This design was run with a modified .lib file in place of the original IHP SG13G2 PDK's. Gate delays, capacitances and power were changed (see the excerpt below), so these are not the results of the original IHP SG13G2. The PDK's .lef, .gds and wire RC files are unchanged.

[src/rtl/loom_axil_regfile_if.sv]
`default_nettype none
// +----------------------------------------------------------------------------+
// | loom_axil_regfile_if : AXI-Lite bus bundle between the demux and regfile.  |
// | Rev 1.0                                                                    |
// +----------------------------------------------------------------------------+
interface loom_axil_regfile_if #(
    parameter int ADDR_WIDTH = 20
);
    logic [ADDR_WIDTH-1:0] araddr;
    logic                  arvalid;
    logic                  arready;
    logic [31:0]           rdata;
    logic [1:0]            rresp;
    logic                  rvalid;
    logic                  rready;
    logic [ADDR_WIDTH-1:0] awaddr;
    logic                  awvalid;
    logic                  awready;
    logic [31:0]           wdata;
    logic [3:0]            wstrb;
    logic                  wvalid;
    logic                  wready;
    logic [1:0]            bresp;
    logic                  bvalid;
    logic                  bready;

    modport master (
        output araddr, arvalid, rready, awaddr, awvalid, wdata, wstrb, wvalid, bready,
        input  arready, rdata, rresp, rvalid, awready, wready, bresp, bvalid
    );

    modport slave (
        input  araddr, arvalid, rready, awaddr, awvalid, wdata, wstrb, wvalid, bready,
        output arready, rdata, rresp, rvalid, awready, wready, bresp, bvalid
    );
endinterface
`default_nettype wire

[src/rtl/loom_axil_regfile.sv]
`default_nettype none
// +----------------------------------------------------------------------------+
// | loom_axil_regfile : AXI-Lite slave with N_REGS RW/RO 32-bit registers.     |
// | Optional: LOOM_AXIL_REGFILE_ERR_EN (SLVERR + DEAD_BEEF on misses/RO writes) |
// | Rev 1.0                                                                    |
// +----------------------------------------------------------------------------+
module loom_axil_regfile #(
    parameter int                      ADDR_WIDTH = 20,
    parameter int                      N_REGS     = 16,
    parameter logic [N_REGS-1:0]       RO_MASK    = '0,
    parameter logic [N_REGS-1:0][31:0] RESET_VAL  = '0
) (
    input  logic                    clk_i,
    input  logic                    rst_i,
    loom_axil_regfile_if.slave      s_axil,
    output logic [N_REGS*32-1:0]    reg_q_o,
    input  logic [N_REGS*32-1:0]    hw_rdata_i,
    output logic [N_REGS-1:0]       reg_wr_pulse_o
);

    localparam int                  c_idx_w       = ADDR_WIDTH - 2;
    localparam logic [c_idx_w:0]    c_n_regs      = (c_idx_w + 1)'(N_REGS);
    localparam logic [1:0]          c_resp_okay   = 2'b00;
    localparam logic [1:0]          c_resp_slverr = 2'b10;
`ifdef LOOM_AXIL_REGFILE_ERR_EN
    localparam logic                c_err_en      = 1'b1;
`else
    localparam logic                c_err_en      = 1'b0;
`endif
    localparam logic [1:0]          c_err_resp    = c_err_en ? c_resp_slverr : c_resp_okay;
    localparam logic [31:0]         c_miss_rdata  = c_err_en ? 32'hDEAD_BEEF : 32'h0000_0000;

    localparam logic [0:0] W_IDLE = 1'b0;
    localparam logic [0:0] W_RESP = 1'b1;
    localparam logic [0:0] R_IDLE = 1'b0;
    localparam logic [0:0] R_DATA = 1'b1;

    // Address decode; index compared at full width so high bits never alias.
    logic [c_idx_w-1:0] w_ar_idx, w_aw_idx;
    logic               w_ar_hit, w_aw_hit;

    assign w_ar_idx = s_axil.araddr[ADDR_WIDTH-1:2];
    assign w_aw_idx = s_axil.awaddr[ADDR_WIDTH-1:2];
    assign w_ar_hit = (s_axil.araddr[1:0] == 2'b00) && ({1'b0, w_ar_idx} < c_n_regs);
    assign w_aw_hit = (s_axil.awaddr[1:0] == 2'b00) && ({1'b0, w_aw_idx} < c_n_regs);

    logic [31:0] w_q [N_REGS];
    logic [31:0] w_ar_val;
    logic        w_aw_ro;

    always_comb begin
        w_ar_val = '0;
        w_aw_ro  = 1'b0;
        for (int i = 0; i < N_REGS; i++) begin
            if (w_ar_idx == c_idx_w'(i)) w_ar_val = w_q[i];
            if (w_aw_idx == c_idx_w'(i)) w_aw_ro  = RO_MASK[i];
        end
    end

    // ---------------- write FSM ----------------
    logic [0:0] r_wstate, w_wstate_nxt;
    logic       w_aw_acc, w_bvalid;
    logic [1:0] r_bresp;

    always_ff @(posedge clk_i) begin
        if (rst_i) r_wstate <= W_IDLE;
        else       r_wstate <= w_wstate_nxt;
    end

    always_comb begin
        w_wstate_nxt = r_wstate;
        case (r_wstate)
            W_IDLE:  if (w_aw_acc)      w_wstate_nxt = W_RESP;
            W_RESP:  if (s_axil.bready) w_wstate_nxt = W_IDLE;
            default:                    w_wstate_nxt = W_IDLE;
        endcase
    end

    always_comb begin
        w_aw_acc = (r_wstate == W_IDLE) && s_axil.awvalid && s_axil.wvalid && !rst_i;
        w_bvalid = (r_wstate == W_RESP);
    end

    always_ff @(posedge clk_i) begin
        if (rst_i)         r_bresp <= c_resp_okay;
        else if (w_aw_acc) r_bresp <= (!w_aw_hit || w_aw_ro) ? c_err_resp : c_resp_okay;
    end

    assign s_axil.awready = w_aw_acc;
    assign s_axil.wready  = w_aw_acc;
    assign s_axil.bvalid  = w_bvalid;
    assign s_axil.bresp   = r_bresp;

    // ---------------- read FSM ----------------
    logic [0:0]  r_rstate, w_rstate_nxt;
    logic        w_ar_acc, w_arready, w_rvalid;
    logic [31:0] r_rdata;
    logic [1:0]  r_rresp;

    always_ff @(posedge clk_i) begin
        if (rst_i) r_rstate <= R_IDLE;
        else       r_rstate <= w_rstate_nxt;
    end

    always_comb begin
        w_rstate_nxt = r_rstate;
        case (r_rstate)
            R_IDLE:  if (w_ar_acc)      w_rstate_nxt = R_DATA;
            R_DATA:  if (s_axil.rready) w_rstate_nxt = R_IDLE;
            default:                    w_rstate_nxt = R_IDLE;
        endcase
    end

    always_comb begin
        w_arready = (r_rstate == R_IDLE) && !rst_i;
        w_ar_acc  = w_arready && s_axil.arvalid;
        w_rvalid  = (r_rstate == R_DATA);
    end

    // Read data is captured before any same-cycle write lands, so it returns the old value.
    always_ff @(posedge clk_i) begin
        if (rst_i) begin
            r_rdata <= '0;
            r_rresp <= c_resp_okay;
        end else if (w_ar_acc) begin
            r_rdata <= w_ar_hit ? w_ar_val : c_miss_rdata;
            r_rresp <= w_ar_hit ? c_resp_okay : c_err_resp;
        end
    end

    assign s_axil.arready = w_arready;
    assign s_axil.rvalid  = w_rvalid;
    assign s_axil.rdata   = r_rdata;
    assign s_axil.rresp   = r_rresp;

    // ---------------- register storage ----------------
    generate
        for (genvar gi = 0; gi < N_REGS; gi++) begin : g_reg
            localparam logic [c_idx_w-1:0] c_idx = c_idx_w'(gi);
            if (RO_MASK[gi]) begin : g_ro
                assign w_q[gi]            = hw_rdata_i[gi*32 +: 32];
                assign reg_wr_pulse_o[gi] = 1'b0;
            end else begin : g_rw
                logic [31:0] r_q;
                logic        r_pulse;
                logic        w_sel;
                logic        w_unused_hw;

                assign w_sel       = w_aw_acc && w_aw_hit && (w_aw_idx == c_idx);
                assign w_unused_hw = ^hw_rdata_i[gi*32 +: 32];

                always_ff @(posedge clk_i) begin
                    if (rst_i) begin
                        r_q     <= RESET_VAL[gi];
                        r_pulse <= 1'b0;
                    end else begin
                        r_pulse <= w_sel;
                        if (w_sel) begin
                            for (int b = 0; b < 4; b++) begin
                                if (s_axil.wstrb[b]) r_q[8*b +: 8] <= s_axil.wdata[8*b +: 8];
                            end
                        end
                    end
                end

                assign w_q[gi]            = r_q;
                assign reg_wr_pulse_o[gi] = r_pulse;
            end
            assign reg_q_o[gi*32 +: 32] = w_q[gi];
        end
    endgenerate

endmodule
`default_nettype wire
[src/flat_wrapper.sv]
// flat-port wrapper written by rule: the top's interface ports become plain ports
module loom_axil_regfile_flat 
#(
    parameter int                      ADDR_WIDTH = 20,
    parameter int                      N_REGS     = 16,
    parameter logic [N_REGS-1:0]       RO_MASK    = '0,
    parameter logic [N_REGS-1:0][31:0] RESET_VAL  = '0
)
  (clk_i, rst_i, reg_q_o, hw_rdata_i, reg_wr_pulse_o, s_axil_araddr, s_axil_arvalid, s_axil_rready, s_axil_awaddr, s_axil_awvalid, s_axil_wdata, s_axil_wstrb, s_axil_wvalid, s_axil_bready, s_axil_arready, s_axil_rdata, s_axil_rresp, s_axil_rvalid, s_axil_awready, s_axil_wready, s_axil_bresp, s_axil_bvalid);
  loom_axil_regfile_if #(.ADDR_WIDTH(ADDR_WIDTH)) s_axil_i ();
  input  logic clk_i;
  input  logic rst_i;
  output logic [N_REGS*32-1:0] reg_q_o;
  input  logic [N_REGS*32-1:0] hw_rdata_i;
  output logic [N_REGS-1:0] reg_wr_pulse_o;
  input wire logic [$bits(s_axil_i.araddr)-1:0] s_axil_araddr;
  input wire logic [$bits(s_axil_i.arvalid)-1:0] s_axil_arvalid;
  input wire logic [$bits(s_axil_i.rready)-1:0] s_axil_rready;
  input wire logic [$bits(s_axil_i.awaddr)-1:0] s_axil_awaddr;
  input wire logic [$bits(s_axil_i.awvalid)-1:0] s_axil_awvalid;
  input wire logic [$bits(s_axil_i.wdata)-1:0] s_axil_wdata;
  input wire logic [$bits(s_axil_i.wstrb)-1:0] s_axil_wstrb;
  input wire logic [$bits(s_axil_i.wvalid)-1:0] s_axil_wvalid;
  input wire logic [$bits(s_axil_i.bready)-1:0] s_axil_bready;
  output wire logic [$bits(s_axil_i.arready)-1:0] s_axil_arready;
  output wire logic [$bits(s_axil_i.rdata)-1:0] s_axil_rdata;
  output wire logic [$bits(s_axil_i.rresp)-1:0] s_axil_rresp;
  output wire logic [$bits(s_axil_i.rvalid)-1:0] s_axil_rvalid;
  output wire logic [$bits(s_axil_i.awready)-1:0] s_axil_awready;
  output wire logic [$bits(s_axil_i.wready)-1:0] s_axil_wready;
  output wire logic [$bits(s_axil_i.bresp)-1:0] s_axil_bresp;
  output wire logic [$bits(s_axil_i.bvalid)-1:0] s_axil_bvalid;
  assign s_axil_i.araddr = s_axil_araddr;
  assign s_axil_i.arvalid = s_axil_arvalid;
  assign s_axil_i.rready = s_axil_rready;
  assign s_axil_i.awaddr = s_axil_awaddr;
  assign s_axil_i.awvalid = s_axil_awvalid;
  assign s_axil_i.wdata = s_axil_wdata;
  assign s_axil_i.wstrb = s_axil_wstrb;
  assign s_axil_i.wvalid = s_axil_wvalid;
  assign s_axil_i.bready = s_axil_bready;
  assign s_axil_arready = s_axil_i.arready;
  assign s_axil_rdata = s_axil_i.rdata;
  assign s_axil_rresp = s_axil_i.rresp;
  assign s_axil_rvalid = s_axil_i.rvalid;
  assign s_axil_awready = s_axil_i.awready;
  assign s_axil_wready = s_axil_i.wready;
  assign s_axil_bresp = s_axil_i.bresp;
  assign s_axil_bvalid = s_axil_i.bvalid;
  loom_axil_regfile #(.ADDR_WIDTH(ADDR_WIDTH), .N_REGS(N_REGS), .RO_MASK(RO_MASK), .RESET_VAL(RESET_VAL)) u_core (.clk_i(clk_i), .rst_i(rst_i), .s_axil(s_axil_i), .reg_q_o(reg_q_o), .hw_rdata_i(hw_rdata_i), .reg_wr_pulse_o(reg_wr_pulse_o));
endmodule
[config.mk]
export PLATFORM = ihp-sg13g2
export DESIGN_NAME = loom_axil_regfile_flat
export DESIGN_NICKNAME = d
export VERILOG_FILES = /design/src/rtl/loom_axil_regfile_if.sv /design/src/rtl/loom_axil_regfile.sv /design/src/flat_wrapper.sv
export SDC_FILE = /design/constraint.sdc
export NUM_CORES = 1
export LEC_CHECK = 0
export ABC_AREA = 0
export BUFFER_PORTS_ARGS = -buffer_cell sg13g2_buf_2
export CAP_MARGIN = 20
export CORE_UTILIZATION = 38
export CTS_BUF_LIST = sg13g2_buf_16
export DETAILED_ROUTE_END_ITERATION = 7
export LIB_FILES = /design/modified/sg13g2_stdcell_typ_1p20V_25C.lib
export PLACE_DENSITY_LB_ADDON = 0.25
export SETUP_SLACK_MARGIN = 0.5
export SYNTH_ARGS = -nofsm -noshare
export SYNTH_HDL_FRONTEND = slang
export SYNTH_SLANG_ARGS = --single-unit
[constraint.sdc]
create_clock -name clk_i -period 2.4 [get_ports clk_i]
set_input_delay 0.24 -clock clk_i [delete_from_list [all_inputs] [get_ports clk_i]]
set_output_delay 0.24 -clock clk_i [all_outputs]
set_load 0.01 [all_outputs]
[ihp-sg13g2_excerpts/config.mk]
# Excerpt of ihp-sg13g2/config.mk
# A value set with ?= is a default, which the design's own settings replace.
export DONT_USE_CELLS += \
sg13g2_lgcp_1 \
sg13g2_sighold \
sg13g2_slgcp_1 \
sg13g2_dfrbp_2
export IO_PLACER_V ?= Metal2
export IO_PLACER_H ?= Metal3
export MIN_ROUTING_LAYER    ?= Metal2
export MAX_ROUTING_LAYER    ?= Metal5
[ihp-sg13g2_excerpts/tech.lef]
# Excerpt of ihp-sg13g2/lef/sg13g2_tech.lef
LAYER Metal1
  TYPE ROUTING ;
  DIRECTION HORIZONTAL ;
  PITCH 0.42 ;
  WIDTH 0.16 ;
END Metal1
LAYER Metal2
  TYPE ROUTING ;
  DIRECTION VERTICAL ;
  PITCH 0.48 ;
  WIDTH 0.20 ;
END Metal2
LAYER Metal3
  TYPE ROUTING ;
  DIRECTION HORIZONTAL ;
  PITCH 0.42 ;
  WIDTH 0.20 ;
END Metal3
LAYER Metal4
  TYPE ROUTING ;
  DIRECTION VERTICAL ;
  PITCH 0.48 ;
  WIDTH 0.20 ;
END Metal4
LAYER Metal5
  TYPE ROUTING ;
  DIRECTION HORIZONTAL ;
  PITCH 0.42 ;
  WIDTH 0.20 ;
END Metal5
# Excerpt of ihp-sg13g2/lef/sg13g2_stdcell.lef
SITE CoreSite
  CLASS CORE ;
  SIZE 0.48 BY 3.78 ;
END CoreSite
[ihp-sg13g2_excerpts/setRC.tcl]
# Excerpt of ihp-sg13g2/setRC.tcl
# kohm/um and pF/um, for estimates until the routed wires are extracted.
set_layer_rc -layer Metal2 -resistance 2.53519E-03 -capacitance 1.69121E-04
set_layer_rc -layer Metal3 -resistance 1.54329E-03 -capacitance 1.82832E-04
set_layer_rc -layer Metal4 -resistance 6.31424E-04 -capacitance 1.66454E-04
set_layer_rc -layer Metal5 -resistance 6.84051E-04 -capacitance 8.57431E-05
set_wire_rc -signal -resistance 2.07259E-03 -capacitance 1.73072E-04
set_wire_rc -clock -resistance 2.48603E-03 -capacitance 1.44812E-04
[ihp-sg13g2_excerpts/modified/cells.lib]
/* Modified .lib (not the original IHP SG13G2 values) */
/* An excerpt, not the whole library; the values are the modified ones that the flow read. It holds,
   for a selection of cell families, the type with the most instances after synthesis of the first
   run. It also covers part of the worst setup path after synthesis of the first run. Some of that
   path's arcs have their delay table, with only the index points near the path's slews and loads.
   Where several tables fit an arc's edges, the slowest sets its delay; tables that set no delay on
   this path are left out. The other tables are samples, cut to their first index points. Everything
   else is left out. */
/* /design/modified/sg13g2_stdcell_typ_1p20V_25C.lib (modified) */
library (sg13g2_stdcell_typ_1p20V_25C) {
  delay_model : table_lookup;
  capacitive_load_unit (1,pf);
  leakage_power_unit : "1pW";
  time_unit : "1ns";
  voltage_unit : "1V";
  input_threshold_pct_fall : 50;
  input_threshold_pct_rise : 50;
  nom_voltage : 1.2;
  output_threshold_pct_fall : 50;
  output_threshold_pct_rise : 50;
  slew_lower_threshold_pct_fall : 20;
  slew_lower_threshold_pct_rise : 20;
  slew_upper_threshold_pct_fall : 80;
  slew_upper_threshold_pct_rise : 80;
  power_lut_template (POWER_7x7ds1) {
    variable_1 : input_transition_time;
    variable_2 : total_output_net_capacitance;
  }
  lu_table_template (TIMING_DELAY_7x7ds1) {
    variable_1 : input_net_transition;
    variable_2 : total_output_net_capacitance;
  }
  power_lut_template (passive_POWER_7x1ds1) {
    variable_1 : input_transition_time;
  }
  cell (sg13g2_a21oi_1) {
    area : 9.072;
    cell_leakage_power : 73.2653;
    pin (Y) {
      direction : "output";
      function : "!((A1*A2)+B1)";
      internal_power () {
        related_pin : "B1";
        rise_power (POWER_7x7ds1) {
          index_1 ("0.0186, 0.0966");
          index_2 ("0.001, 0.0234");
          values ( \
            "0.00255754, 0.00306783", \
            "0.00248975, 0.00278401" \
          );
        }
      }
    }
    pin (A1) {
      direction : "input";
      capacitance : 0.00406879;
      rise_capacitance : 0.00403099;
      fall_capacitance : 0.00410659;
    }
    pin (A2) {
      direction : "input";
      capacitance : 0.00411681;
      rise_capacitance : 0.00417936;
      fall_capacitance : 0.00405427;
    }
    pin (B1) {
      direction : "input";
      capacitance : 0.00388569;
      rise_capacitance : 0.00398088;
      fall_capacitance : 0.00379052;
    }
  }
  cell (sg13g2_a22oi_1) {
    area : 10.8486;
    pin (Y) {
      direction : "output";
      function : "!((A1*A2)+(B1*B2))";
      timing () {
        related_pin : "B1";
        timing_sense : negative_unate;
        timing_type : combinational;
        when : "(A1 * !A2)";
        cell_rise (TIMING_DELAY_7x7ds1) {
          index_1 ("0.0186, 0.0966");
          index_2 ("0.001, 0.0234, 0.039");
          values ( \
            "0.0587226, 0.194964, 0.287871", \
            "0.0902214, 0.231984, 0.325178" \
          );
        }
      }
    }
    pin (A1) {
      direction : "input";
      capacitance : 0.00418987;
      rise_capacitance : 0.00415877;
      fall_capacitance : 0.00422098;
    }
    pin (A2) {
      direction : "input";
      capacitance : 0.00417918;
      rise_capacitance : 0.00424853;
      fall_capacitance : 0.00410985;
    }
    pin (B1) {
      direction : "input";
      capacitance : 0.00410112;
      rise_capacitance : 0.00428632;
      fall_capacitance : 0.00391595;
    }
    pin (B2) {
      direction : "input";
      capacitance : 0.00407078;
      rise_capacitance : 0.00415637;
      fall_capacitance : 0.0039852;
    }
  }
  cell (sg13g2_and2_1) {
    area : 9.072;
    cell_leakage_power : 126.601;
    pin (X) {
      direction : "output";
      function : "(A*B)";
      timing () {
        related_pin : "A";
        timing_sense : positive_unate;
        timing_type : combinational;
        cell_rise (TIMING_DELAY_7x7ds1) {
          index_1 ("0.0186, 0.0966");
          index_2 ("0.001, 0.0234");
          values ( \
            "0.112043, 0.228289", \
            "0.166443, 0.284334" \
          );
        }
      }
    }
    pin (A) {
      direction : "input";
      capacitance : 0.00251713;
      rise_capacitance : 0.00251893;
      fall_capacitance : 0.00251533;
    }
    pin (B) {
      direction : "input";
      capacitance : 0.00251076;
      rise_capacitance : 0.0025636;
      fall_capacitance : 0.00245791;
    }
  }
  cell (sg13g2_and4_1) {
    area : 14.5152;
    pin (X) {
      direction : "output";
      function : "(A*B*C*D)";
      timing () {
        related_pin : "D";
        timing_sense : positive_unate;
        timing_type : combinational;
        cell_fall (TIMING_DELAY_7x7ds1) {
          index_1 ("0.0186, 0.0966");
          index_2 ("0.001, 0.0234");
          values ( \
            "0.127617, 0.228606", \
            "0.195073, 0.296894" \
          );
        }
      }
    }
    pin (A) {
      direction : "input";
      capacitance : 0.00234607;
      rise_capacitance : 0.00233284;
      fall_capacitance : 0.00235931;
    }
    pin (B) {
      direction : "input";
      capacitance : 0.00247083;
      rise_capacitance : 0.00250496;
      fall_capacitance : 0.0024367;
    }
    pin (C) {
      direction : "input";
      capacitance : 0.00246628;
      rise_capacitance : 0.00250962;
      fall_capacitance : 0.00242294;
    }
    pin (D) {
      direction : "input";
      capacitance : 0.00247416;
      rise_capacitance : 0.00252685;
      fall_capacitance : 0.00242146;
    }
  }
  cell (sg13g2_buf_1) {
    area : 7.2576;
    cell_leakage_power : 83.8409;
    pin (X) {
      direction : "output";
      function : "A";
    }
    pin (A) {
      direction : "input";
      capacitance : 0.00285187;
      rise_capacitance : 0.00288884;
      fall_capacitance : 0.0028149;
    }
  }
  cell (sg13g2_buf_8) {
    area : 23.5872;
    pin (X) {
      direction : "output";
      function : "A";
      timing () {
        related_pin : "A";
        timing_sense : positive_unate;
        timing_type : combinational;
        cell_fall (TIMING_DELAY_7x7ds1) {
          index_1 ("0.0186, 0.0966, 0.174");
          index_2 ("0.001, 0.1872");
          values ( \
            "0.0743881, 0.151729", \
            "0.118234, 0.197002", \
            "0.147426, 0.228748" \
          );
        }
      }
    }
    pin (A) {
      direction : "input";
      capacitance : 0.0107929;
      rise_capacitance : 0.0109732;
      fall_capacitance : 0.0106126;
    }
  }
  cell (sg13g2_dfrbpq_1) {
    area : 48.9888;
    cell_leakage_power : 372.677;
    pin (Q) {
      direction : "output";
      function : "IQ";
      timing () {
        related_pin : "CLK";
        timing_sense : non_unate;
        timing_type : rising_edge;
        cell_rise (TIMING_DELAY_7x7ds1) {
          index_1 ("0.0186, 0.0966");
          index_2 ("0.001, 0.0234");
          values ( \
            "0.140681, 0.1994", \
            "0.174495, 0.233732" \
          );
        }
      }
    }
    pin (CLK) {
      direction : "input";
      capacitance : 0.00368367;
      rise_capacitance : 0.00394924;
      fall_capacitance : 0.00337385;
      internal_power () {
        rise_power (passive_POWER_7x1ds1) {
          index_1 ("0.0186, 0.0966, 0.174");
          values ( \
            "0.00916884, 0.00884821, 0.00887013" \
          );
        }
      }
    }
    pin (D) {
      direction : "input";
      capacitance : 0.00188809;
      rise_capacitance : 0.00187467;
      fall_capacitance : 0.00190153;
    }
    pin (RESET_B) {
      direction : "input";
      capacitance : 0.00676526;
      rise_capacitance : 0.00677846;
      fall_capacitance : 0.00675425;
    }
    ff (IQ,IQN) {
      clear : "RESET_B'";
      clocked_on : "CLK";
      next_state : "D";
    }
  }
  cell (sg13g2_inv_1) {
    area : 5.4432;
    cell_leakage_power : 36.5419;
    pin (Y) {
      direction : "output";
      function : "!(A)";
      timing () {
        related_pin : "A";
        timing_sense : negative_unate;
        timing_type : combinational;
        cell_rise (TIMING_DELAY_7x7ds1) {
          index_1 ("0.0186, 0.0966, 0.174");
          index_2 ("0.001, 0.0234, 0.039");
          values ( \
            "0.0222099, 0.0916887, 0.138388", \
            "0.0430201, 0.137569, 0.186129", \
            "0.053416, 0.173912, 0.228136" \
          );
        }
      }
    }
    pin (A) {
      direction : "input";
      capacitance : 0.0031542;
      rise_capacitance : 0.00321112;
      fall_capacitance : 0.00309728;
    }
  }
  cell (sg13g2_mux2_1) {
    area : 18.144;
    cell_leakage_power : 204.461;
    pin (X) {
      direction : "output";
      function : "(!S*A0)+(S*A1)";
      timing () {
        related_pin : "A0";
        timing_sense : positive_unate;
        timing_type : combinational;
        cell_rise (TIMING_DELAY_7x7ds1) {
          index_1 ("0.0186, 0.0966");
          index_2 ("0.001, 0.0234");
          values ( \
            "0.0762072, 0.144328", \
            "0.110464, 0.178905" \
          );
        }
      }
    }
    pin (A0) {
      direction : "input";
      capacitance : 0.00319763;
      rise_capacitance : 0.00324646;
      fall_capacitance : 0.00314879;
    }
    pin (A1) {
      direction : "input";
      capacitance : 0.0033173;
      rise_capacitance : 0.00336594;
      fall_capacitance : 0.00326867;
    }
    pin (S) {
      direction : "input";
      capacitance : 0.00580786;
      rise_capacitance : 0.00586108;
      fall_capacitance : 0.00575463;
    }
  }
  cell (sg13g2_nand2_1) {
    area : 7.2576;
    cell_leakage_power : 57.6844;
    pin (Y) {
      direction : "output";
      function : "!(A*B)";
      timing () {
        related_pin : "A";
        timing_sense : negative_unate;
        timing_type : combinational;
        cell_rise (TIMING_DELAY_7x7ds1) {
          index_1 ("0.0186, 0.0966, 0.174");
          index_2 ("0.001, 0.0234");
          values ( \
            "0.0222636, 0.0851231", \
            "0.0428315, 0.126923", \
            "0.0530957, 0.160042" \
          );
        }
      }
      internal_power () {
        related_pin : "B";
        rise_power (POWER_7x7ds1) {
          index_1 ("0.0186, 0.0966, 0.174");
          index_2 ("0.001, 0.0234, 0.039");
          values ( \
            "0.00193733, 0.00208386, 0.00205935", \
            "0.00178582, 0.00194866, 0.00195382", \
            "0.00190137, 0.00188742, 0.00192427" \
          );
        }
      }
    }
    pin (A) {
      direction : "input";
      capacitance : 0.00366513;
      rise_capacitance : 0.0037181;
      fall_capacitance : 0.00361216;
    }
    pin (B) {
      direction : "input";
      capacitance : 0.00378221;
      rise_capacitance : 0.00393196;
      fall_capacitance : 0.00363245;
    }
  }
  cell (sg13g2_nor2_1) {
    area : 7.2576;
    cell_leakage_power : 71.3142;
    pin (Y) {
      direction : "output";
      function : "!(A+B)";
    }
    pin (A) {
      direction : "input";
      capacitance : 0.0035576;
      rise_capacitance : 0.00352425;
      fall_capacitance : 0.00359094;
    }
    pin (B) {
      direction : "input";
      capacitance : 0.0034153;
      rise_capacitance : 0.00350154;
      fall_capacitance : 0.00332905;
    }
  }
  cell (sg13g2_nor4_1) {
    area : 10.8864;
    pin (Y) {
      direction : "output";
      function : "!(A+B+C+D)";
      timing () {
        related_pin : "A";
        timing_sense : negative_unate;
        timing_type : combinational;
        cell_rise (TIMING_DELAY_7x7ds1) {
          index_1 ("0.0186, 0.0966");
          index_2 ("0.001, 0.0234");
          values ( \
            "0.117029, 0.386428", \
            "0.142573, 0.41276" \
          );
        }
      }
    }
    pin (A) {
      direction : "input";
      capacitance : 0.0034945;
      rise_capacitance : 0.00345431;
      fall_capacitance : 0.00353468;
    }
    pin (B) {
      direction : "input";
      capacitance : 0.00351351;
      rise_capacitance : 0.00350283;
      fall_capacitance : 0.00352418;
    }
    pin (C) {
      direction : "input";
      capacitance : 0.00347763;
      rise_capacitance : 0.00349382;
      fall_capacitance : 0.00346142;
    }
    pin (D) {
      direction : "input";
      capacitance : 0.00331413;
      rise_capacitance : 0.00342162;
      fall_capacitance : 0.00320665;
    }
  }
  cell (sg13g2_o21ai_1) {
    area : 9.072;
    cell_leakage_power : 74.7176;
    pin (Y) {
      direction : "output";
      function : "!((A1+A2)*B1)";
      timing () {
        related_pin : "A1";
        timing_sense : negative_unate;
        timing_type : combinational;
        cell_rise (TIMING_DELAY_7x7ds1) {
          index_1 ("0.0186, 0.0966");
          index_2 ("0.001, 0.0234, 0.039");
          values ( \
            "0.0969202, 0.324259, 0.479927", \
            "0.138255, 0.371246, 0.527324" \
          );
        }
      }
    }
    pin (A1) {
      direction : "input";
      capacitance : 0.00441673;
      rise_capacitance : 0.00453808;
      fall_capacitance : 0.00429539;
    }
    pin (A2) {
      direction : "input";
      capacitance : 0.00437619;
      rise_capacitance : 0.00462108;
      fall_capacitance : 0.00413129;
    }
    pin (B1) {
      direction : "input";
      capacitance : 0.00420462;
      rise_capacitance : 0.0043225;
      fall_capacitance : 0.00408673;
    }
  }
  cell (sg13g2_or4_1) {
    area : 14.5152;
    cell_leakage_power : 127.832;
    pin (X) {
      direction : "output";
      function : "(A+B+C+D)";
    }
    pin (A) {
      direction : "input";
      capacitance : 0.00354535;
      rise_capacitance : 0.0035634;
      fall_capacitance : 0.00352731;
    }
    pin (B) {
      direction : "input";
      capacitance : 0.0034211;
      rise_capacitance : 0.00346918;
      fall_capacitance : 0.00337302;
    }
    pin (C) {
      direction : "input";
      capacitance : 0.00337621;
      rise_capacitance : 0.00344606;
      fall_capacitance : 0.00330639;
    }
    pin (D) {
      direction : "input";
      capacitance : 0.00326374;
      rise_capacitance : 0.0034066;
      fall_capacitance : 0.00312087;
    }
  }
  cell (sg13g2_or4_2) {
    area : 16.3296;
    pin (X) {
      direction : "output";
      function : "(A+B+C+D)";
      timing () {
        related_pin : "A";
        timing_sense : positive_unate;
        timing_type : combinational;
        cell_fall (TIMING_DELAY_7x7ds1) {
          index_1 ("0.0186, 0.0966, 0.174");
          index_2 ("0.001, 0.0468, 0.078");
          values ( \
            "0.335971, 0.488699, 0.553822", \
            "0.373929, 0.526382, 0.592809", \
            "0.402233, 0.55517, 0.621147" \
          );
        }
      }
    }
    pin (A) {
      direction : "input";
      capacitance : 0.00351805;
      rise_capacitance : 0.00353268;
      fall_capacitance : 0.00350341;
    }
    pin (B) {
      direction : "input";
      capacitance : 0.00341833;
      rise_capacitance : 0.00346232;
      fall_capacitance : 0.00337434;
    }
    pin (C) {
      direction : "input";
      capacitance : 0.003375;
      rise_capacitance : 0.00344174;
      fall_capacitance : 0.00330825;
    }
    pin (D) {
      direction : "input";
      capacitance : 0.00325794;
      rise_capacitance : 0.00340197;
      fall_capacitance : 0.00311393;
    }
  }
  cell (sg13g2_tiehi) {
    area : 7.2576;
    cell_leakage_power : 40.0656;
    pin (L_HI) {
      direction : "output";
      function : "1";
    }
  }
}
(results with the modified .lib)
# Word level (Yosys, flattened, before mapping)
# Cells that the tools add are included.
word_totals:
  reg_bits: 562
  inputBits: 595
  out_inout_bits: 569
  word_cells: 233
classes:
  magnitude_cmp: 2
  n_eq_ne: 30
  n_mux: 23
  bitwise_logic: 2
  reduce_logical: 93
ops:
  columns: ["operator", "n"]
  rows:
  - ["32-bit 2-to-1 mux", 17]
  - ["18-bit by 4-bit equality test with 1-bit output (second input constant)", 16]
  - ["18-bit by 3-bit equality test with 1-bit output (second input constant)", 8]
  - ["2-bit AND reduction", 64]
  - ["18-bit by 2-bit equality test with 1-bit output (second input constant)", 4]
  - ["18-bit by 1-bit equality test with 1-bit output (second input constant)", 2]
  - ["18-bit logical NOT", 2]
  - ["18-bit by 5-bit < comparator with 1-bit output (second input constant)", 2]
  - ["1-bit logical AND", 24]
  - ["2-bit logical NOT", 2]
  - ["1-bit 2-to-1 mux", 4]
  - ["1-bit one-hot mux with 2 select lines", 2]
  - ["1-bit inverter", 2]
  - ["1-bit logical NOT", 1]

# Longest topological paths before layout
# Gate-level depths: netlist of the first run.
depth:
  depth_word: 18
  mapped_depth: 11
  depth_no_buf: 6

# Worst setup path after synthesis of the first run
# OpenSTA, ideal clock, no wires.
synth_path:
  path_type: "input to register"
  from: "input port s_axil_araddr[8]"
  to: "register u_core.r_rdata[3], in the netlist u_core.s_axil.rdata[3]"
  setup_time_ps: 116
  t_arrival_ps: 1816
  required_time_ps: 2284
  path_slack_ps: 467
  cell_stages: 10
  path_buffers: 4
  cell_sequence: "or4_2 buf_8 buf_16 nor4_1 buf_4 and2_1 buf_4 a22oi_1 and4_1 a22oi_1"
synth_via:
  elab_chain_len: 18
  word_cells_on_any_way: 35
  classes_between: "order compare (1); eq/ne (15); mux (17); reduce/logical (2)"
synth_rtl:
  columns: ["element", "line_no", "rtl"]
  rows:
  - ["start, declared", "flat_wrapper.sv:16", "input wire logic [$bits(s_axil_i.araddr)-1:0] s_axil_araddr;"]
  - ["18-bit logical NOT", "loom_axil_regfile.sv:55", "if (w_ar_idx == c_idx_w'(i)) w_ar_val = w_q[i];"]
  - ["32-bit 2-to-1 mux (16 in series)", "loom_axil_regfile.sv:55", null]
  - ["32-bit 2-to-1 mux *", "loom_axil_regfile.sv:126", "r_rdata <= w_ar_hit ? w_ar_val : c_miss_rdata;"]
  - ["end signal, assigned", "loom_axil_regfile.sv:126", null]
  - ["end, declared", "loom_axil_regfile.sv:97", "logic [31:0] r_rdata;"]
# Mark *: on every way between the ends. The rest lies on a longest branch, timed or not.
# A chain may end at the register's enable or synchronous reset.

# Worst setup path in the final report of the first run
layout_path:
  from: "input port s_axil_awaddr[18]"
  to: "register u_core.g_reg[14].g_rw.r_q[21]"
layout_via:
  elab_chain_len: 5
  word_cells_on_any_way: 6
  classes_between: "order compare (1); eq/ne (1); reduce/logical (4)"
layout_rtl:
  columns: ["element", "line_no", "rtl"]
  rows:
  - ["start, declared", "flat_wrapper.sv:19", "input wire logic [$bits(s_axil_i.awaddr)-1:0] s_axil_awaddr;"]
  - ["18-bit by 5-bit < comparator with 1-bit output", "loom_axil_regfile.sv:45", "assign w_aw_hit = (s_axil.awaddr[1:0] == 2'b00) && ({1'b0, w_aw_idx} < c_n_regs);"]
  - ["1-bit logical AND", "loom_axil_regfile.sv:45", null]
  - ["1-bit logical AND", "loom_axil_regfile.sv:149", "assign w_sel = w_aw_acc && w_aw_hit && (w_aw_idx == c_idx);"]
  - ["1-bit logical AND *", "loom_axil_regfile.sv:149", null]
  - ["2-bit AND reduction (no source line) *", null, null]
  - ["end signal, assigned", "loom_axil_regfile.sv:154", "r_q <= RESET_VAL[gi];"]
  - ["end signal, assigned by index", "loom_axil_regfile.sv:160", "if (s_axil.wstrb[b]) r_q[8*b +: 8] <= s_axil.wdata[8*b +: 8];"]
  - ["end, declared", "loom_axil_regfile.sv:144", "logic [31:0] r_q;"]
# Marked as above.

# Use of the excerpt's cells after synthesis of the first run
synth_cells_by_type:
  columns: ["lib_cell", "n", "total_area_um2"]
  rows:
  - ["nand2_1", 1147, 8324.5]
  - ["dfrbpq_1", 562, 27531.7]
  - ["a21oi_1", 530, 4808.2]
  - ["buf_1", 206, 1495.1]
  - ["a22oi_1", 171, 1855.1]
  - ["and2_1", 105, 952.6]
  - ["mux2_1", 63, 1143.1]
  - ["nor2_1", 45, 326.6]
  - ["and4_1", 40, 580.6]
  - ["buf_8", 30, 707.6]
  - ["nor4_1", 21, 228.6]
  - ["o21ai_1", 19, 172.4]
  - ["inv_1", 11, 59.9]
  - ["or4_1", 5, 72.6]
  - ["or4_2", 1, 16.3]
  - ["tiehi", 1, 7.3]
  - ["types not in the excerpt (23)", 444, 4937.0]
  - ["total", 3401, 53219.0]

# Worst setup path after synthesis of the first run, arc by arc
# OpenSTA, ideal clock, no wires.
synth_path_start:
  path_type: "input to register"
  input_arrival_ns: 0.2400
synth_path_arcs:
  columns: ["lib_cell", "arc", "edge_in_out", "input_transition_ns", "output_load_pF", "cell_delay_ns", "t_out_ns"]
  rows:
  - ["or4_2", "A->X", "fall->fall", 0.0000, 0.0106, 0.3590, 0.5990]
  - ["buf_8", "A->X", "fall->fall", 0.0941, 0.0551, 0.1397, 0.7387]
  - ["buf_16", "A->X", "fall->fall", 0.0449, 0.0449, 0.0985, 0.8372]
  - ["nor4_1", "A->Y", "fall->rise", 0.0297, 0.0049, 0.1672, 1.0043]
  - ["buf_4", "A->X", "rise->rise", 0.1645, 0.0349, 0.1974, 1.2018]
  - ["and2_1", "A->X", "rise->rise", 0.0669, 0.0049, 0.1660, 1.3677]
  - ["buf_4", "A->X", "rise->rise", 0.0593, 0.0342, 0.1415, 1.5093]
  - ["a22oi_1", "B1->Y", "rise->fall", 0.0613, 0.0024, 0.0615, 1.5708]
  - ["and4_1", "D->X", "fall->fall", 0.0526, 0.0039, 0.1703, 1.7410]
  - ["a22oi_1", "B1->Y", "fall->rise", 0.0464, 0.0019, 0.0754, 1.8164]
synth_path_end:
  t_arrival_ns: 1.8164
  required_time_ns: 2.2835
  path_slack_ns: 0.4671

(results with the modified .lib)
==> flow_summary_export.csv, run 1 <==
group,metric,value,unit
cts,clk_pin_slew_worst_paths,0.03,ns
cts,numCtsBuffers,88,
routing,via_per_inst,6.25,
synth,ys_seq_elements,562,
synth,synth_comb_area_leader,"simple AND/OR/NAND/NOR gates",
synth,yosys.area_share.simple,24.5,%
worst_setup_path,cp-end-kind,"flop",
placement,io_buffer_count,647,
synth,synth_cell_types,39,
synth,seq_area_frac_synth,51.7,%
synth,synth_area_per_cell,15.6,sq um
layout,nets,5445,
pwr,vdd_drop_max,47.3,mV
layout,synthToLayoutAreaGrowth,31.5,%
sta,drv_slew,0,
worst_setup_path,required,2.74,ns
sta,worst_pin_slew,0.552,ns
sta,final.period_utilization,83.6,%
cts,h-tree-depth,4,
worst_setup_path,r2r-start,"u_core.s_axil.bvalid",
synth,synth_area,53200,sq um
pwr,powerDensity,295,nW/um^2
floorplanning,die_area,167000,sq um
layout,fin_util,50.5,%
sta,fanout_violations,1,
synth,post-synth-top-area-cell,"dfrbpq_1",
placement,gp_congestion,0.622,
floorplanning,fp.coreArea,139000,sq um
routing,wire_per_inst,44.9,um
grt,grt_max_degree,17,
routing,dr.max_layer_used,"Metal5",
layout,drive_above_1_share,21.3,%
sta,finalCriticalPeriod,2.01,ns
grt,grt_pass1_wl,287000,um
routing,wl_metal3,114000,um
cts,clkLatencyLatePin,0.47,ns
synth,yosysWarnings,1,
layout,nFillCells,8125,
routing,vias,30400,
sta,rsz0062_at_grt,"true",
placement,hpwl,179000,um
worst_setup_path,r2r_end,"u_core.g_reg[5].g_rw.r_q[24]",
grt,grt_pass1_vias,29000,
grt,grt_overflow,0,
worst_setup_path,startpoint,"s_axil_awaddr[18]",
synth,syn_inst,3401,
cts,clkSinkCount,562,
worst_setup_path,worst-setup-path-type,"in2reg",
sta,clock-skew-final,0.0286,ns
routing,drc_errors,0,
run_status,status,"finished with violations",
run_status,violations,"fanout limit",
routing,wl_metal2,89200,um
grt,antenna_found_initial,8,
worst_setup_path,worstPathArrival,2.35,ns
synth,synth_xor_area_share,0,%
routing,firstDrtPassIters,5,
floorplanning,dieHeight,409,um
worst_setup_path,r2r_slack,0.59,ns
sta,hold_violations,0,
floorplanning,start_util,38.4,%
pwr,finalPower,0.0206,W
worst_setup_path,start_kind,"input pin",
routing,drt_wl_total,218000,um
worst_setup_path,crit_path_end,"u_core.g_reg[14].g_rw.r_q[21]",
synth,synthMuxAreaShare,2.36,%
grt,grt_use_total,16.2,%
worst_setup_path,worstPathMaxFanout,8,
sta,max_freq,0.499,GHz
sta,slew_headroom,78.0,%
job,maxCapViolCount,0,
floorplanning,die_x,409,um
floorplanning,row_count,98,
synth,synth-compound-area-share,13.6,%
cts,clock_path_buffers,3,
pwr,p_leak,3270,nW
worst_hold_path,min_from,"s_axil_awaddr[3]",
routing,wl_metal4,13600,um
sta,setup_viol,0,
synth,synth.area.top_cells,"dfrbpq_1 52%, nand2_1 16%, a21oi_1 9.0%",
synth,synth_top_area_share,51.7,%
routing,ant_nets,0,
cts,cts_tree,"done",
cts,root_buffer,"buf_16",
routing,drt-initial-drc-count,2613,
worst_setup_path,rr_worst_depth,10,
floorplanning,nWellTaps,0,
floorplanning,ios,1164,
worst_hold_path,min_path_type,"in2reg",
## worst max-delay path: stages
cell	delay [ns]
buf_2	0.10
nor2_1	0.13
dlygate4sd3_1	0.51
nand3b_1	0.22
nor4_2	0.28
buf_16	0.18
buf_16	0.10
and2_1	0.15
buf_2	0.21
nand2_1	0.10
a21oi_1	0.10
## cells in the mapped netlist (all sizes together)
master	instances
tielo	1
nor2b	19
and4	42
o21ai	19
tiehi	1
mux4	3
or3	2
nand3b	5
nand4	19
buf	425
inv	11
nor4	38
a22oi	171
or2	4
nor3	12
or4	6
nand3	82
a221oi	25
dfrbpq	562
nand2b	9
nand2	1148
a21o	1
a21oi	530
mux2	63
nor2	47
and3	45
and2	111
## repair_timing
| item | CTS | global route |
|---|---|---|
| setup buffers | 11 | 20 |
| endpoints found under the hold margin | 64 | 27 |
| pin swaps | 6 | 21 |
| hold buffers | 31 | 9 |
| setup endpoints to repair | 284 | 386 |
| resized for setup | 18 | 76 |
## registers in the layout (all words and copies together) (netlist names)
register and count:
u_core.s_axil.rvalid 1, u_core.g.g_rw.r_q 512, u_core.s_axil.rdata 32, u_core.s_axil.bvalid 1, u_core.g.g_rw.r_pulse 16
## metrics by stage
stage	worst slack (ns)	instances	instance area, sq um	setup TNS (ns)	hold WS, ns
2_1_floorplan	0.508	3965	57300	0	0.294
3_3_place_gp	-0.198	4689	64100	-2.47	0.281
3_5_place_dp	-0.195	4689	64100	-3.21	0.286
4_1_cts	0.508	4829	69200	0	0.000364
5_1_grt	0.429	4859	70000	0	0.00672
6_report	0.394	4860	70000	0	0.233
## cell type report
cell class / count / area (sq um) / area share, %
Clock buffer: 97 / 4400 / 6.29
Clock inverter: 1 / 18.1 / 0.0259
Antenna cell: 2 / 10.9 / 0.0156
Tie cell: 566 / 4110 / 5.87
Sequential cell: 562 / 27500 / 39.3
Inverter: 11 / 61.7 / 0.0882
Timing Repair Buffer: 1220 / 12200 / 17.4
Multi-Input combinational cell: 2401 / 21700 / 31.0
## worst min-delay path by stage
stage | end | slack (ns) | depth (start not counted)
after CTS | u_core.g_reg[9].g_rw.r_q[30] | 0.0004 | 3
after detailed placement | u_core.s_axil.rdata[10] | 0.29 | 2
after global placement | u_core.s_axil.rdata[24] | 0.28 | 2
after floorplan | u_core.g_reg[0].g_rw.r_q[19] | 0.29 | 2
final | u_core.g_reg[2].g_rw.r_pulse | 0.23 | 6
after global routing | u_core.s_axil.rdata[25] | 0.007 | 5
## cell families (layout without fill, tap and decap cells)
| kind of cell | count (synthesis) | count (layout) |
|---|---|---|
| AND/OR/NAND/NOR | 1589 | 1589 |
| AO/OA/AOI/OAI | 746 | 746 |
| flip-flops | 562 | 562 |
| buffers and inverters | 436 | 1329 |
| multiplexers | 66 | 66 |
| other | 2 | 568 |
## per-layer routing
metal	GRT usage, %	up-vias
Metal2	33.1	14500
Metal4	0.796	95
Metal5	0.116	-
Metal1	-	14200
Metal3	30.8	1527
## cell usage in the layout, fill, tap and decap left out, types with 9 or more instances in the layout
cell type,n
nand2_1,1128
nand3_1,82
nor3_1,10
nand2_2,20
buf_8,68
and2_1,87
buf_16,102
dlygate4sd3_1,40
a22oi_1,171
nand4_1,19
o21ai_1,19
nor2_1,45
dfrbpq_1,561
and2_2,24
a21oi_1,525
nor2b_1,19
buf_1,328
buf_2,737
nand2b_1,9
and4_1,40
a221oi_1,25
nor4_1,16
nor4_2,22
tiehi,562
buf_4,42
inv_1,10
mux2_1,63
and3_1,41
## power by group
group	total, W	switching [W]	internal, W
registers	0.0105	0.00000138	0.0105
clock network	0.00934	0.00369	0.00564
logic	0.000766	0.000588	0.000178
total	0.0206	0.00428	0.0163
Power figures use the tool's default switching activity.
==> inputs of run 2 (changes only) <==
ABC_AREA = 1   (was 0)
clock period = 1.8 ns   (was 2.4 ns; I/O delays follow)
(results with the modified .lib)
==> flow_summary_export.csv, run 2 <==
group,metric,value,unit
pwr,p_leak,3330,nW
pwr,vdd_drop_max,17.2,mV
worst_setup_path,worstPathArrival,2.18,ns
placement,hpwl,182000,um
routing,vias,34000,
synth,post-synth-top-area-cell,"dfrbpq_1",
run_status,violations,"fanout limit, setup timing",
grt,grt_max_degree,17,
worst_setup_path,start_kind,"input pin",
placement,gp_congestion,0.626,
worst_hold_path,holdPathStages,3,
placement,place_inst,5341,
layout,nets,6136,
routing,wl_metal4,14900,um
synth,yosysMostFrequentCell,"nand2_1",
sta,fin_ws,-0.0490,ns
floorplanning,ios,1164,
sta,drv_slew,0,
layout,drive_above_1_share,37.4,%
synth,yosysWarnings,1,
cts,clkLatencyLatePin,0.45,ns
sta,slew_headroom,77.8,%
run_status,status,"finished with violations",
worst_setup_path,r2r_slack,-0.03,ns
cts,h-tree-depth,4,
layout,multi_input_area,27200,sq um
worst_setup_path,crit_path_end,"u_core.g_reg[11].g_rw.r_q[4]",
routing,ant_nets,0,
layout,final_cell_count_no_fill,5550,
layout,regMostFlops,"u_core.g.g_rw.r_q",
routing,drt-initial-drc-count,2944,
floorplanning,die_x,421,um
worst_setup_path,cp-end-kind,"flop",
synth,synth_area,56500,sq um
cts,clock_path_buffers,3,
routing,firstDrtPassIters,7,
routing,wl_metal3,109000,um
layout,layout_common_cells,"860 x nand2_1, 749 x buf_2, 562 x tiehi",
cts,cts_tree,"done",
worst_setup_path,crit_top_cell,"buf_1",
sta,worst_pin_slew,0.556,ns
synth,synthTopCellsByCount,"1034 x nand2_1, 703 x nor2_1, 562 x dfrbpq_1, 356 x nand4_1, 256 x a21oi_1",
synth,seq_area_frac_synth,48.7,%
routing,wl_metal2,97500,um
floorplanning,start_util,38.4,%
worst_setup_path,r2r_end,"u_core.g_reg[9].g_rw.r_q[16]",
synth,yosys_most_used_dff,"dfrbpq_1",
routing,drt_wl_total,222000,um
worst_setup_path,crit_chain,"buf_2 > buf_2 > buf_2 > buf_1 > buf_1 > buf_1 > buf_1 > a21oi_1",
layout,layout_commonest_cell,"nand2_1",
placement,io_buffer_count,647,
sta,max_freq,0.541,GHz
grt,grt_overflow,0,
worst_setup_path,cp_slowest_cell,"buf_1",
floorplanning,fp.coreArea,147000,sq um
worst_hold_path,min_path_type,"in2reg",
cts,root_buffer,"buf_16",
worst_setup_path,startpoint,"rst_i",
routing,via_per_inst,6.12,
cts,clk_pin_slew_worst_paths,0.03,ns
worst_setup_path,rr_worst_depth,13,
floorplanning,row_count,101,
floorplanning,nWellTaps,0,
layout,register_area,27500,sq um
sta,hold_violations,0,
grt,grt_pass1_vias,32000,
sta,setup_viol,39,
grt,grt_use_total,15.6,%
synth,ys_seq_elements,562,
layout,largest_reg_flops,512,
worst_setup_path,required,2.13,ns
sta,final.period_utilization,103,%
synth,synth_cell_types,29,
sta,fanout_violations,1,
routing,wire_per_inst,40.0,um
worst_setup_path,crit_path_max_incr_delay,0.38,ns
pwr,powerDensity,343,nW/um^2
synth,synth_top_area_share,48.7,%
synth,synth_area_per_cell,14.7,sq um
cts,clkSinkCount,562,
cts,numCtsBuffers,88,
synth,syn_inst,3855,
floorplanning,dieHeight,421,um
worst_setup_path,worst-setup-path-type,"in2reg",
pwr,finalPower,0.0277,W
sta,final.setup.tns,-0.688,ns
layout,nFillCells,8196,
layout,synthToLayoutAreaGrowth,42.6,%
routing,drc_errors,0,
sta,finalCriticalPeriod,1.85,ns
worst_setup_path,worstPathMaxFanout,8,
grt,antenna_found_initial,0,
synth,synth.area.top_cells,"dfrbpq_1 49%, nand2_1 13%, nor2_1 9.0%",
worst_setup_path,r2r-start,"u_core.s_axil.bvalid",
floorplanning,die_area,177000,sq um
job,maxCapViolCount,0,
grt,grt_pass1_wl,297000,um
sta,clock-skew-final,0.00738,ns
sta,rsz0062_at_grt,"true",
==> run 2: changes by cell type in the layout (fill, tap and decap cells not counted), moves of 189 or more <==
cell	previous run	this run
a21oi_1	525	168
nand2_1	1128	860
nand2_2	20	209
nand4_1	19	356
nor2_1	45	310
nor2_2	2	423
==> run 2: area by class of cell <==
type | instances | share of cell area [%]
multi-input cells | 2845 | 33.8
flip-flops and latches | 562 | 34.2
repair buffers | 1408 | 20.1
tie cells | 566 | 5.10
diodes | 1 | 0.00676
inverters | 70 | 1.32
clock inverters | 1 | 0.0225
clock buffers | 97 | 5.46
==> run 2: metrics by stage <==
| step | setup WS (ns) | area [sq um] | hold slack, ns | util, % |
|---|---|---|---|---|
| 2_1_floorplan | 0.287 | 63100 | 0.283 | - |
| 3_3_place_gp | -0.331 | 71800 | 0.291 | 48.9 |
| 3_5_place_dp | -0.330 | 71800 | 0.301 | 48.9 |
| 4_1_cts | -0.0562 | 78400 | 0.000893 | 53.4 |
| 5_1_grt | -0.169 | 80500 | 0.00444 | 54.8 |
| 6_report | -0.0490 | 80500 | 0.0559 | 54.8 |
==> run 2: worst min-delay path by stage <==
| stage | end | slack, ns | startpoint |
|---|---|---|---|
| after global routing | u_core.g_reg[7].g_rw.r_q[3] | 0.004 | s_axil_wdata[3] |
| after detailed placement | u_core.g_reg[7].g_rw.r_q[11] | 0.30 | u_core.g_reg[7].g_rw.r_q[11] |
| after CTS | u_core.g_reg[7].g_rw.r_q[31] | 0.0009 | s_axil_wdata[31] |
| final | u_core.g_reg[0].g_rw.r_q[11] | 0.06 | s_axil_wdata[11] |
| after floorplan | u_core.s_axil.bvalid | 0.28 | s_axil_bready |
| after global placement | u_core.g_reg[7].g_rw.r_q[31] | 0.29 | u_core.g_reg[7].g_rw.r_q[31] |
==> run 2: what timing repair did <==
| action | in CTS | in global routing |
|---|---|---|
| setup buffers | 51 | 37 |
| setup endpoints to repair | 562 | 563 |
| hold buffers | 22 | 0 |
| hold endpoints to repair | 47 | 0 |
| gates resized for setup | 263 | 321 |
| pin swaps | 153 | 193 |
==> run 2: per-layer routing <==
metal   track usage [%]  share of wire [%]  up-vias
Metal1                -                  -    16000
Metal2             33.9                 44    16200
Metal3             27.5                 49     1683
Metal4             1.39                6.7       90
Metal5           0.0882               0.54        -
==> run 2: logic make-up after synthesis <==
family          after synthesis  share of synthesized area [%]
simple gates               2587                           39.2
other cells                   2                         0.0257
buf+inv                     446                           7.92
compound gates              258                           4.14
flops                       562                           48.7
==> run 2: where the power goes <==
| group | total, W | internal, W | switching [W] |
|---|---|---|---|
| registers | 0.0140 | 0.0140 | 0.00000208 |
| logic | 0.00114 | 0.000256 | 0.000885 |
| clock network | 0.0125 | 0.00752 | 0.00497 |
==> run 2: worst max-delay path: cells and delay by family <==
kind                   cells  cell delay [ns]
buffers and inverters      7             1.89
AOI/OAI and AO/OA          1             0.09
==> inputs of run 3 (changes only) <==
CELL_PAD_IN_SITES_DETAIL_PLACEMENT = 0   (was not set)
CELL_PAD_IN_SITES_GLOBAL_PLACEMENT = 1   (was not set)
CORE_UTILIZATION = 36   (was 38)
(results with the modified .lib)
==> flow_summary_export.csv, run 3 (synthesized netlist as in run 2, its figures left out) <==
group,metric,value,unit
worst_hold_path,min_from,"s_axil_wdata[20]",
routing,ant_nets,0,
sta,setup_viol,45,
layout,synthToLayoutAreaGrowth,42.4,%
grt,grt_pass1_wl,303000,um
run_status,violations,"fanout limit, setup timing",
cts,root_buffer,"buf_16",
grt,grt_use_total,15.3,%
routing,drc_errors,0,
floorplanning,nWellTaps,0,
sta,final.setup.tns,-0.735,ns
floorplanning,die_x,431,um
layout,antenna_cells,0,
routing,wl_metal3,111000,um
layout,final_area,80400,sq um
cts,clk_pin_slew_worst_paths,0.03,ns
pwr,powerDensity,344,nW/um^2
grt,grt_overflow,0,
routing,dr.max_layer_used,"Metal5",
worst_setup_path,worstPathArrival,2.21,ns
placement,pre_cts_slack,-0.738,ns
pwr,p_comb_share,4.1,%
cts,clock_path_buffers,3,
sta,slew_headroom,79.0,%
placement,hpwl,188000,um
worst_setup_path,start_kind,"flop",
worst_setup_path,startpoint,"u_core.s_axil.bvalid",
sta,clock-skew-final,0.0102,ns
routing,firstDrtPassIters,8,
worst_setup_path,cp-end-kind,"flop",
grt,grt_max_degree,17,
sta,final.period_utilization,103,%
worst_hold_path,min_path_type,"in2reg",
floorplanning,dieHeight,431,um
layout,nets,6172,
layout,largest_reg_flops,512,
worst_setup_path,r2r-start,"u_core.s_axil.bvalid",
sta,fin_ws,-0.0628,ns
routing,via_per_inst,6.00,
placement,io_buffer_count,647,
sta,finalCriticalPeriod,1.86,ns
routing,drt_wl_total,228000,um
grt,antenna_found_initial,0,
routing,wl_metal4,12200,um
cts,clkLatencyLatePin,0.45,ns
routing,wl_metal2,104000,um
worst_setup_path,worst-setup-path-type,"reg2reg",
layout,fin_util,51.7,%
sta,fanout_violations,1,
layout,layout_commonest_cell,"nand2_1",
worst_setup_path,required,2.14,ns
pwr,p_switching,0.00587,W
layout,regMostFlops,"u_core.g.g_rw.r_q",
cts,numCtsBuffers,88,
layout,nFillCells,9128,
routing,wire_per_inst,40.8,um
worst_setup_path,worstPathMaxFanout,4,
pwr,p_seq_share,50.6,%
job,maxCapViolCount,0,
floorplanning,ios,1164,
cts,clkSinkCount,562,
routing,drt-initial-drc-count,2812,
floorplanning,fp.coreArea,155000,sq um
sta,max_freq,0.537,GHz
placement,dpl_cell_area,72400,sq um
floorplanning,row_count,104,
sta,drv_slew,0,
pwr,p_clk_share,45.3,%
pwr,p_leak,3680,nW
floorplanning,start_util,36.3,%
run_status,status,"finished with violations",
cts,h-tree-depth,4,
sta,rsz0062_at_grt,"true",
routing,vias,33500,
pwr,swShare,21.2,%
grt,grt_pass1_vias,31900,
placement,gp_congestion,0.606,
pwr,vdd_drop_max,15.0,mV
sta,worst_pin_slew,0.526,ns
layout,drive_above_1_share,35.3,%
sta,hold_violations,0,
cts,cts_tree,"done",
floorplanning,die_area,186000,sq um
pwr,internal_power,0.0218,W
layout,layout_common_cells,"947 x nand2_1, 748 x buf_2, 562 x tiehi",
==> run 3: cell count changes in the layout (fill, tap and decap cells not counted), moves of 21 or more <==
| cell | before | now |
|---|---|---|
| nor2_2 | 423 | 444 |
| buf_4 | 61 | 93 |
| nor2_1 | 310 | 289 |
| a21oi_1 | 168 | 246 |
| nand2_2 | 209 | 122 |
| nor3_1 | 111 | 85 |
| nand2_1 | 860 | 947 |
| a21oi_2 | 88 | 10 |
| nor3_2 | 156 | 182 |
| buf_8 | 210 | 178 |
==> run 3: path summary, 6_finish.rpt <==
check | end | slack [ns] | depth (start not counted)
worst max-delay path | u_core.g_reg[4].g_rw.r_q[3] | -0.06 | 15
worst min-delay path | u_core.g_reg[8].g_rw.r_q[20] | 0.08 | 3
worst max register to register | u_core.g_reg[4].g_rw.r_q[3] | -0.06 | 15
worst min register to register | u_core.g_reg[7].g_rw.r_q[8] | 0.31 | 2
==> run 3: timing repair <==
action / 4_1_cts / 5_1_grt
hold buffers: 31 / 1
gates resized for setup: 330 / 114
pin swaps: 131 / 30
endpoints found under the setup margin: 554 / 562
setup buffers: 47 / 18
endpoints found under the hold margin: 79 / 1
gates cloned: 0 / 0
==> run 3: layer usage <==
metal | vias to the layer above | GRT usage [%]
Metal5 | - | 0.0643
Metal4 | 55 | 0.830
Metal3 | 1396 | 26.8
Metal2 | 16000 | 34.1
Metal1 | 16000 | -
==> run 3: power by group through the flow <==
stage	Clock, W	Combinational [W]	Sequential [W]
after floorplan	0	0.000598	0.0142
after global placement	0	0.00101	0.0142
after detailed placement	0	0.00101	0.0142
after CTS	0.0125	0.00109	0.0140
after global routing	0.0130	0.00121	0.0140
final	0.0125	0.00114	0.0140
==> run 3: area by class of cell <==
| class | instances | area, sq um | area share [%] |
|---|---|---|---|
| tie | 566 | 4110 | 5.11 |
| timing repair buffer | 1444 | 16600 | 20.6 |
| clock buffer | 97 | 4400 | 5.47 |
| multi-input combinational | 2845 | 26800 | 33.3 |
| sequential | 562 | 27500 | 34.2 |
| inverter | 70 | 998 | 1.24 |
| clock inverter | 1 | 18.1 | 0.0226 |
==> run 3: per-stage QoR <==
step	cells	hold WS, ns	total power, W
6_report	5585	0.0837	0.0277
3_3_place_gp	5387	0.291	0.0152
2_1_floorplan	4419	0.283	0.0148
4_1_cts	5566	0.00766	0.0276
5_1_grt	5585	0.0166	0.0282
3_5_place_dp	5390	0.298	0.0152
==> run 3: worst max-delay path: stages, from the launching register on <==
cell	delay [ns]
dfrbpq_2	0.17
nor2_2	0.06
nand2b_2	0.07
buf_8	0.12
buf_4	0.09
buf_8	0.09
inv_2	0.04
nand4_1	0.20
nor2_2	0.10
nand2_2	0.12
nor2_2	0.11
buf_8	0.14
nand2_2	0.14
buf_8	0.16
nor2_2	0.09
nor3_2	0.06
